### config.mk
export PLATFORM = ihp-sg13g2
export DESIGN_NAME = const_time_multiply
export DESIGN_NICKNAME = d
export VERILOG_FILES = /design/src/rtl/const_time_multiply.sv
export SDC_FILE = /design/constraint.sdc
export NUM_CORES = 1
export LEC_CHECK = 0
export BUFFER_PORTS_ARGS = -buffer_cell sg13g2_buf_1
export CAP_MARGIN = 20
export CORE_ASPECT_RATIO = 0.75
export CORE_MARGIN = 25
export CORE_UTILIZATION = 40
export DETAILED_ROUTE_END_ITERATION = 8
export MAX_ROUTING_LAYER = Metal4
export SETUP_SLACK_MARGIN = 0.4
export SLEW_MARGIN = 30
export SYNTH_ARGS = -nofsm -noshare
export SYNTH_HDL_FRONTEND = slang
export SYNTH_SLANG_ARGS = --single-unit
### constraint.sdc
create_clock -name clk -period 2.5 [get_ports clk]
set_input_delay 0.25 -clock clk [delete_from_list [all_inputs] [get_ports clk]]
set_output_delay 0.25 -clock clk [all_outputs]
set_load 0.02 [all_outputs]
### src/rtl/const_time_multiply.sv
// Unsigned WIDTH x WIDTH -> 2*WIDTH shift-add multiplier with data-independent latency (WIDTH calc cycles).
// Optional feature macro CT_MUL_ADDEND_EN adds an addend port so that product = A*B + C.
module const_time_multiply #(
  parameter int unsigned WIDTH = 8
) (
  input  logic               clk,
  input  logic               rst_n,
  input  logic               start,
  input  logic [WIDTH-1:0]   multiplicand,
  input  logic [WIDTH-1:0]   multiplier,
`ifdef CT_MUL_ADDEND_EN
  input  logic [WIDTH-1:0]   addend,
`endif
  output logic [2*WIDTH-1:0] product,
  output logic               busy,
  output logic               finish
);

  localparam int unsigned CNT_W = $clog2(WIDTH);
  localparam int unsigned SUM_W = WIDTH + 1;

  typedef enum logic {
    IDLE = 1'b0,
    CALC = 1'b1
  } state_t;

  state_t           r_state;
  state_t           w_state_nxt;
  logic [CNT_W-1:0] r_cnt;
  logic [WIDTH-1:0] r_a;
  logic [WIDTH-1:0] r_hi;
  logic [WIDTH-1:0] r_lo;
  logic             r_busy;
  logic             r_finish;
  logic [WIDTH-1:0] w_hi_init;
  logic [SUM_W-1:0] w_sum;
  logic             w_last;
  logic             w_load;
  logic             w_step;
  logic             w_finish_nxt;

`ifdef CT_MUL_ADDEND_EN
  assign w_hi_init = addend;
`else
  assign w_hi_init = '0;
`endif

  // Adder always runs; the multiplicand is masked by the current multiplier bit, never skipped.
  assign w_sum  = SUM_W'(r_hi) + SUM_W'(r_a & {WIDTH{r_lo[0]}});
  assign w_last = (r_cnt == CNT_W'(WIDTH - 1));

  // Next-state and control decode.
  always_comb begin
    w_state_nxt  = r_state;
    w_load       = 1'b0;
    w_step       = 1'b0;
    w_finish_nxt = 1'b0;
    case (r_state)
      IDLE: begin
        if (start) begin
          w_load      = 1'b1;
          w_state_nxt = CALC;
        end
      end
      CALC: begin
        w_step = 1'b1;
        if (w_last) begin
          w_state_nxt  = IDLE;
          w_finish_nxt = 1'b1;
        end
      end
      default: w_state_nxt = IDLE;
    endcase
  end

  // State register.
  always_ff @(posedge clk or negedge rst_n) begin
    if (!rst_n) begin
      r_state <= IDLE;
    end else begin
      r_state <= w_state_nxt;
    end
  end

  // Datapath and registered status outputs.
  always_ff @(posedge clk or negedge rst_n) begin
    if (!rst_n) begin
      r_a      <= '0;
      r_hi     <= '0;
      r_lo     <= '0;
      r_cnt    <= '0;
      r_busy   <= 1'b0;
      r_finish <= 1'b0;
    end else begin
      if (w_load) begin
        r_a   <= multiplicand;
        r_hi  <= w_hi_init;
        r_lo  <= multiplier;
        r_cnt <= '0;
      end else if (w_step) begin
        // {carry,hi,lo} >> 1 with carry folded into the top of the sum.
        r_hi  <= w_sum[WIDTH:1];
        r_lo  <= {w_sum[0], r_lo[WIDTH-1:1]};
        r_cnt <= r_cnt + CNT_W'(1);
      end
      r_busy   <= (w_state_nxt == CALC);
      r_finish <= w_finish_nxt;
    end
  end

  assign product = {r_hi, r_lo};
  assign busy    = r_busy;
  assign finish  = r_finish;

endmodule

==> flow_summary.toml, run 1 <==
[grt]
grt_pass1_wl_um = 10500
grt_usage_pct = 6.61
grt-ovfl-total = 0
grt_start_max_net_pins = 9
antenna_found_initial = 0
grt_pass1_vias = 1700

[clocking]
cts.hold.buffers_added = 0
cts-buffers-inserted = 9
cts_tree = "done"
max-clock-path-buffers = 2
htreeDepth = 3
clk_pin_slew_ns = 0.04
cts_setup_buffers = 0
cts_sinks = 29
clockRootBuffer = "buf_4"
insertion_delay_ns = 0.23
cts_resized = 0

[power_and_ir_drop]
vdd_drop_max_mv = 4.15
clock_power_share_pct = 11.3
power_leakage_nw = 279
seq_power_share_pct = 48.2
power_mw = 2.27
pwr-share-comb_pct = 40.6
pwr_density_cell_nw_per_um2 = 625
internal_power_mw = 1.47
p_sw_share_pct = 35.0
power.switching_mw = 0.796

[worst_setup_path]
critPathRequiredTime_ns = 2.60
r2r_setup_slack_ns = 1.15
cp_common_cell = "buf_1"
critPathCapture = "r_hi[7]"
start_kind = "register"
max_stage_delay_ns = 0.26
r2r-start = "r_lo[0]"
crit_buf_inv = 2
cp_slowest_cell = "dfrbpq_1"
critical_path.top_delay_family = "compound AO/OA/AOI/OAI gates"
worst-path-max-fanout = 8
worstPathArrival_ns = 1.45
crit_cells = 6
r2r-end = "r_hi[7]"
crit_chain = "buf_1 -> buf_1 -> nand3_1 -> a221oi_1 -> a22oi_1 -> a21oi_1"
cp-startpoint = "r_lo[0]"
critPathCaptureType = "register"
r2r_cells = 6
criticalPathCategory = "register to register"

[die]
fp.dieW_um = 155
core_um2 = 7870
num_rows = 20
die_h_um = 129
tapCellCount = 0
ios = 37
die-area_um2 = 19900
start_util_pct = 41.9

[final_layout]
fill_cells = 484
area.growth.synth_to_final_pct = 10.2
nNetsFinal = 281
num_antenna_cells = 0
register_area_um2 = 1420
multi_input_area_um2 = 1600
layout-drive-gt1-share_pct = 5.32

[min_path]
hp-class = "input pin to register"

[synth]
synth-xor-area-share_pct = 3.96
ys_ff_latch = 29
synth_compound_area_share_pct = 16.1
synth_area_um2 = 3300
synth_comb_area_leader = "simple AND/OR/NAND/NOR gates"
yosysUniqueCellTypes = 29
synth.area.top_cells = "dfrbpq_1 43%, o21ai_1 6.1%, nand2_1 5.5%"
synth_simple_gate_area_share_pct = 24.0
seq_area_frac_synth_pct = 43.1
synth_fp_nets = 228
synth_top_cell_by_area = "dfrbpq_1"
yosys-mux-area-fraction_pct = 4.40
avgSynthCellArea_um2 = 15.8
ys_warn_count = 1
synth_cells = 209
synth_top_area_share_pct = 43.1

[routing]
dr.pass1.iters = 5
avgRoutedWirePerCell_um = 25.0
drt_wl_total_um = 6560
dr_total_vias = 1632
ant_nets = 0
drcViolationCount = 0
via_per_inst = 6.21
drt_iter0_markers = 102

[place]
port_buffers = 36
hpwl_um = 5140
routabilityCongestion = 0.598

[timing]
drv_fanout = 0
fin_crit_sh_pct = 54.1
fin_crit_ns = 1.35
rsz0062_at_grt = "no"
finalHoldViolCount = 0
skew_ns = 0.00841
fmax_mhz = 739
slew_headroom_pct = 85.4
report.final.setup_viol = 0
tightestPinTransition_ns = 0.367
fin_setup_tns_ns = 0
slew_viol_final = 0

[run_status]
status = "completed"

[flow_run]
max-cap-violations = 0
==> logic make-up after synthesis <==
kind of cell,Yosys count
and+or+nand+nor,85
AOI/OAI and AO/OA,53
DFF,29
buffers and inverters,25
xor gates and xnor gates,9
muxes,8
==> state kept, by name, indices dropped and copies added (netlist names) <==
| name | count |
|---|---|
| finish | 1 |
| busy | 1 |
| r_a | 8 |
| r_cnt | 3 |
| r_lo | 8 |
| r_hi | 8 |
==> per-stage QoR <==
stage	worst slack (ns)	hold WS [ns]	util [%]	instances	cell area [µm²]
3_5_place_dp	1.19	0.289	44.3	251	3490
4_1_cts	1.18	0.192	46.2	263	3640
5_1_grt	1.04	0.192	46.2	263	3640
2_1_floorplan	1.41	0.284	-	209	3300
3_3_place_gp	1.24	0.290	44.3	251	3490
6_report	1.15	0.196	46.2	263	3640
==> per-layer routing <==
| layer | up-vias | wire, µm | global-route usage, % |
|---|---|---|---|
| Metal5 | - | 0 | - |
| Metal4 | 0 | 100 | 0 |
| Metal3 | 20 | 3200 | 8.16 |
| Metal2 | 743 | 3260 | 11.1 |
| Metal1 | 869 | - | - |
==> cells in the final DEF, fill, tap and decap left out, drive strengths merged, types with 3 or more instances in the layout <==
cell,count
nor3,6
xor2,5
nor2b,5
nand3b,6
nand4,5
nor2,7
or2,3
o21ai,22
mux2,8
inv,14
nand3,8
a21o,5
xnor2,4
and4,3
and2,6
nand2,26
a21oi,12
nand2b,3
dfrbpq,29
a22oi,12
and3,6
buf,65
==> power groups by stage <==
stage	clock network (mW)	registers [mW]	logic, mW
floorplan	0	1.12	0.727
global placement	0	1.10	0.912
detailed placement	0	1.10	0.917
CTS	0.259	1.09	0.927
global route	0.281	1.12	1.03
finish	0.256	1.09	0.921
==> synthesized netlist by cell type <==
| cell type | count |
|---|---|
| and4_2 | 1 |
| xor2_1 | 5 |
| nand2_1 | 25 |
| nor2_1 | 7 |
| a21o_1 | 5 |
| inv_2 | 2 |
| and4_1 | 2 |
| nand3_1 | 8 |
| nor3_1 | 6 |
| or2_1 | 2 |
| a21oi_1 | 12 |
| or3_1 | 1 |
| or2_2 | 1 |
| nand2b_1 | 3 |
| o21ai_1 | 22 |
| inv_1 | 9 |
| dfrbpq_1 | 29 |
| nand2_2 | 1 |
| xnor2_1 | 4 |
| a22oi_1 | 12 |
| nor2b_1 | 5 |
| and3_1 | 6 |
| buf_8 | 7 |
| buf_1 | 7 |
| a221oi_1 | 2 |
| and2_1 | 6 |
| nand4_1 | 5 |
| nand3b_1 | 6 |
| mux2_1 | 8 |
==> tightest hold or removal path: cells and delay by family <==
family                 cells  cell delay, ns
buffers and inverters      1            0.06
and+or+nand+nor            1            0.04
AOI/OAI and AO/OA          1            0.04
==> worst min path at each step <==
stage | start | to | slack (ns) | cells past startpoint
floorplan | r_cnt[2] | finish | 0.28 | 2
global placement | r_lo[3] | r_lo[2] | 0.29 | 2
detailed placement | r_lo[5] | r_lo[4] | 0.29 | 2
CTS | multiplicand[6] | r_a[6] | 0.19 | 3
global route | multiplicand[6] | r_a[6] | 0.19 | 3
finish | multiplicand[6] | r_a[6] | 0.20 | 3
==> final cells by class <==
| cell class | instances | area share (%) |
|---|---|---|
| Timing Repair Buffer | 56 | 11.2 |
| Sequential cell | 29 | 39.1 |
| Multi-Input combinational cell | 155 | 44.0 |
| Clock inverter | 3 | 0.449 |
| Clock buffer | 9 | 3.59 |
| Inverter | 11 | 1.75 |
Note: power is estimated with default switching activity, not from simulation.
==> run 2, diff against run 1 <==
==> constraint.sdc (replaced) <==
create_clock -name clk -period 1.3 [get_ports clk]
set_input_delay 0.13 -clock clk [delete_from_list [all_inputs] [get_ports clk]]
set_output_delay 0.13 -clock clk [all_outputs]
set_load 0.02 [all_outputs]
==> flow_summary.toml, run 2 (synthesis results as in run 1) <==
[clocking]
clk_pin_slew_ns = 0.04
cts-buffers-inserted = 9
clockRootBuffer = "buf_4"
htreeDepth = 3
cts_sinks = 29
cts_tree = "done"
max-clock-path-buffers = 2
insertion_delay_ns = 0.23

[die]
core_um2 = 7870
die-area_um2 = 19900
num_rows = 20
die_h_um = 129
fp.dieW_um = 155
tapCellCount = 0
start_util_pct = 41.9
ios = 37

[routing]
avgRoutedWirePerCell_um = 23.8
via_per_inst = 5.88
top_layer = "Metal4"
dr.pass1.iters = 4
metal4_length_um = 123
dr_total_vias = 1739
drcViolationCount = 0
drt_wl_total_um = 7050
drt_iter0_markers = 92
dr_wl_metal3_um = 3240
wirelength_metal2_um = 3690
ant_nets = 0

[timing]
drv_fanout = 0
slew_headroom_pct = 91.5
tightestPinTransition_ns = 0.212
slew_viol_final = 0
fin_setup_tns_ns = 0
fin_ws_ns = 0.260
skew_ns = 0.00960
report.final.setup_viol = 0
rsz0062_at_grt = "yes"
fmax_mhz = 961
fin_crit_sh_pct = 80.0
hold_ws_ns = 0.0751
fin_crit_ns = 1.04
finalHoldViolCount = 0

[final_layout]
nNetsFinal = 310
multi_input_area_um2 = 1630
utilization_pct = 51.2
fill_cells = 464
layout-drive-gt1-share_pct = 16.2
register_area_um2 = 1440
num_antenna_cells = 0
reg_top3 = "r_a x8, r_hi x8, r_lo x8"
area.growth.synth_to_final_pct = 22.3
final_common_cell = "buf_1"
final_cell_mix = "72 x buf_1, 25 x nand2_1, 22 x o21ai_1"

[power_and_ir_drop]
power_leakage_nw = 259
vdd_drop_max_mv = 7.71
power_mw = 4.84
pwr_density_cell_nw_per_um2 = 1200

[worst_setup_path]
cp_slowest_cell = "dfrbpq_2"
worstPathArrival_ns = 1.14
critPathRequiredTime_ns = 1.40
cp_common_cell = "a22oi_1"
critical_path.top_delay_family = "compound AO/OA/AOI/OAI gates"
criticalPathCategory = "register to register"
critPathCaptureType = "register"
crit_buf_inv = 2
max_stage_delay_ns = 0.21
worst-path-max-fanout = 5
crit_chain = "buf_8 -> a22oi_1 -> and3_1 -> buf_1 -> nand2_1 -> a22oi_1 -> a21oi_1"
start_kind = "register"

[run_status]
status = "completed"

[min_path]
hp-class = "input pin to register"

[place]
routabilityCongestion = 0.593
port_buffers = 36
hpwl_um = 5240
pre_cts_ws_ns = 0.186

[grt]
grt_pass1_vias = 1725
grt_pass1_wl_um = 10700
antenna_found_initial = 0
grt_usage_pct = 6.74
grt-ovfl-total = 0
grt_start_max_net_pins = 9

[flow_run]
max-cap-violations = 0
[run 2: cell count changes in the layout (fill, tap and decap cells not counted), moves of 3 or more]
cell	delta
buf_1	+16
buf_2	+11
buf_8	+5
dfrbpq_1	-12
dfrbpq_2	+12
nor3_1	-3
nor3_2	+3
[run 2: final cells by class]
| class | instances | share of cell area [%] |
|---|---|---|
| Clock buffer | 13 | 3.96 |
| Clock inverter | 3 | 0.405 |
| Inverter | 11 | 1.62 |
| Multi-Input combinational cell | 155 | 40.3 |
| Sequential cell | 29 | 35.7 |
| Timing Repair Buffer | 85 | 18.0 |
[run 2: metal layers]
| layer | vias up | GRT usage (%) |
|---|---|---|
| Metal1 | 930 | - |
| Metal2 | 775 | 11.6 |
| Metal3 | 34 | 8.18 |
| Metal4 | 0 | 0 |
| Metal5 | - | - |
[run 2: report_power, final]
part           total, mW  internal [mW]  switching [mW]
sequential          2.12           1.85           0.267
clock              0.530          0.294           0.236
combinational       2.20           1.05            1.15
total               4.84           3.19            1.65
[run 2: final timing paths]
path / startpoint / to / slack [ns] / cells after the start
max: r_hi[4] / r_hi[7] / 0.26 / 7
min: multiplicand[6] / r_a[6] / 0.08 / 3
max reg2reg: r_hi[4] / r_hi[7] / 0.26 / 7
min reg2reg: r_lo[6] / r_lo[5] / 0.30 / 2
max in group asynchronous: rst_n / r_lo[7] / 0.81 / 2
min in group asynchronous: rst_n / finish / 0.20 / 1
[run 2: stage by stage]
step / area, µm² / instances
after floorplan: 3320 / 209
after global placement: 3550 / 257
after detailed placement: 3550 / 257
after CTS: 3930 / 287
after global routing: 4040 / 296
final: 4040 / 296
[run 2: repair_timing]
| action | in CTS | in global routing |
|---|---|---|
| resized for setup | 24 | 10 |
| endpoints found under the setup margin | 17 | 17 |
| endpoints found under the hold margin | 0 | 0 |
| pin swaps | 16 | 14 |
| hold buffers | 0 | 0 |
| gates cloned | 0 | 0 |
| setup buffers | 14 | 9 |
[run 2: tightest hold or removal path, delay by kind of cell]
| kind | cells | cell delay [ns] |
|---|---|---|
| compound gates | 1 | 0.04 |
| buf+inv | 1 | 0.05 |
| simple gates | 1 | 0.05 |
==> run 3, diff against run 2 <==
--- a/config.mk
+++ b/config.mk
@@ -5,6 +5,7 @@
 export SDC_FILE = /design/constraint.sdc
 export NUM_CORES = 1
 export LEC_CHECK = 0
+export ABC_AREA = 1
 export BUFFER_PORTS_ARGS = -buffer_cell sg13g2_buf_1
 export CAP_MARGIN = 20
 export CORE_ASPECT_RATIO = 0.75
@@ -12,6 +13,7 @@
 export CORE_UTILIZATION = 40
 export DETAILED_ROUTE_END_ITERATION = 8
 export MAX_ROUTING_LAYER = Metal4
+export PLACE_DENSITY = 0.65
 export SETUP_SLACK_MARGIN = 0.4
 export SLEW_MARGIN = 30
 export SYNTH_ARGS = -nofsm -noshare
==> constraint.sdc (replaced) <==
create_clock -name clk -period 0.9 [get_ports clk]
set_input_delay 0.09 -clock clk [delete_from_list [all_inputs] [get_ports clk]]
set_output_delay 0.09 -clock clk [all_outputs]
set_load 0.02 [all_outputs]
==> flow_summary.toml, run 3 <==
[timing]
finalHoldViolCount = 0
drv_fanout = 0
fin_setup_tns_ns = -2.83
fin_crit_ns = 1.35
rsz0062_at_grt = "yes"
hold_ws_ns = 0.0558
slew_viol_final = 0
slew_headroom_pct = 93.2
fin_crit_sh_pct = 150
fin_ws_ns = -0.450
report.final.setup_viol = 7
skew_ns = 0.00539
tightestPinTransition_ns = 0.169
fmax_mhz = 740

[final_layout]
register_area_um2 = 1460
layout-drive-gt1-share_pct = 36.3
final_common_cell = "buf_1"
num_antenna_cells = 0
reg_top3 = "r_a x8, r_hi x8, r_lo x8"
multi_input_area_um2 = 1170
area.growth.synth_to_final_pct = 62.0
final_cell_mix = "79 x buf_1, 28 x nand2_2, 26 x nand2_1"
nNetsFinal = 299
final_cells = 284
fill_cells = 293

[synth]
avgSynthCellArea_um2 = 16.5
synth_cells = 158
synth_top_cell_by_area = "dfrbpq_1"
ys_ff_latch = 29
synth-main-ff-cell = "dfrbpq_1"
ys_warn_count = 1
synth_top_area_share_pct = 54.4
synth.most_common_cell = "nand2_1"
synth_area_um2 = 2610
synth.area.top_cells = "dfrbpq_1 54%, nand2_1 11%, nand3_1 6.6%"
seq_area_frac_synth_pct = 54.4
ys_top_cells_by_count = "40 x nand2_1, 29 x dfrbpq_1, 19 x nand3_1"
synth_fp_nets = 177
yosysUniqueCellTypes = 17

[worst_setup_path]
criticalPathCategory = "register to register"
worst-path-max-fanout = 6
worstPathArrival_ns = 1.45
cp_slowest_cell = "dfrbpq_2"
critPathCaptureType = "register"
crit_buf_inv = 7
critPathRequiredTime_ns = 1.00
cp-startpoint = "r_lo[0]"
r2r-start = "r_lo[0]"
start_kind = "register"
critical_path.top_delay_family = "buffers and inverters"
max_stage_delay_ns = 0.22
crit_chain = "nand3_1 -> o21ai_1 -> buf_2 -> nand2_2 -> nand2_2 -> nand2_2 -> buf_1 -> buf_2 -> buf_2 -> buf_1 -> buf_1 -> buf_1 -> nand2_2 -> o21ai_1"

[place]
pre_cts_ws_ns = -0.370
hpwl_um = 4400
routabilityCongestion = 0.571
post-place-cells = 231
port_buffers = 36

[die]
core_um2 = 6300
die_h_um = 120
num_rows = 18
tapCellCount = 0
start_util_pct = 41.5
fp.dieW_um = 143
ios = 37
die-area_um2 = 17200

[grt]
grt_pass1_wl_um = 9940
antenna_found_initial = 0
grt_pass1_vias = 1571
grt_usage_pct = 7.44
grt_start_max_net_pins = 9
grt-ovfl-total = 0

[power_and_ir_drop]
power_leakage_nw = 173
power_mw = 6.62
pwr_density_cell_nw_per_um2 = 1560
vdd_drop_max_mv = 14.1

[routing]
via_per_inst = 5.32
drt_iter0_markers = 66
dr_total_vias = 1510
avgRoutedWirePerCell_um = 22.3
drcViolationCount = 0
drt_wl_total_um = 6340
dr.pass1.iters = 4
ant_nets = 0

[clocking]
cts.hold.buffers_added = 0
htreeDepth = 3
clockRootBuffer = "buf_4"
cts_sinks = 29
cts-buffers-inserted = 9
cts_tree = "done"
max-clock-path-buffers = 2
clk_pin_slew_ns = 0.04
insertion_delay_ns = 0.22

[min_path]
min_from = "multiplicand[4]"
hp-class = "input pin to register"

[flow_run]
max-cap-violations = 0

[run_status]
violations = "negative setup slack"
status = "complete, but fails checks"
==> run 3: cell types whose count changed after synthesis, sizes merged, moves of 7 or more <==
cell	before	now
o21ai	22	9
inv	11	4
nand3	8	19
a22oi	12	2
buf	14	6
nand2	26	54
==> run 3: area by class of cell <==
| cell class | count | area share, % |
|---|---|---|
| inverters | 4 | 0.814 |
| multi-input cells | 119 | 27.6 |
| repair buffers | 117 | 33.3 |
| clock buffers | 12 | 3.60 |
| clock inverters | 3 | 0.386 |
| flip-flops and latches | 29 | 34.4 |
==> run 3: worst paths after layout <==
check / cells after the start / to / slack [ns]
worst max-delay path: 14 / r_hi[2] / -0.45
worst min-delay path: 2 / r_a[4] / 0.06
worst max register to register: 14 / r_hi[2] / -0.45
worst min register to register: 2 / finish / 0.31
max in group asynchronous: 3 / r_lo[2] / 0.48
min in group asynchronous: 1 / r_cnt[1] / 0.17
==> run 3: per-stage QoR <==
stage                     util, %  instance area, µm²
after detailed placement     50.7                3190
after global placement       50.7                3190
final                        67.2                4230
after global routing         67.2                4230
after floorplan                 -                2700
after CTS                    65.7                4140
==> run 3: logic make-up after synthesis <==
| group | Yosys count | share of synthesized area [%] |
|---|---|---|
| AO/OA/AOI/OAI | 22 | 7.91 |
| AND/OR/NAND/NOR | 88 | 28.2 |
| XOR/XNOR | 1 | 0.556 |
| buffers and inverters | 10 | 3.40 |
| multiplexers | 8 | 5.56 |
| flip-flops | 29 | 54.4 |
==> run 3: timing repair <==
action                                  in CTS  in global routing
endpoints found under the setup margin      47                 49
pin swaps                                   10                  8
resized for setup                           78                 13
setup buffers                               31                  7
==> run 3: power by group <==
part	switching, mW	internal (mW)
sequential	0.309	2.63
clock	0.331	0.412
combinational	1.24	1.70
total	1.88	4.74
==> run 3: routing by layer <==
layer | GRT usage (%) | share of wire [%] | vias up | wire, µm
Metal1 | - | - | 795 | -
Metal2 | 14.6 | 61 | 685 | 3840
Metal3 | 7.62 | 37 | 30 | 2370
Metal4 | 0 | 2.1 | 0 | 131
Metal5 | - | 0 | - | 0
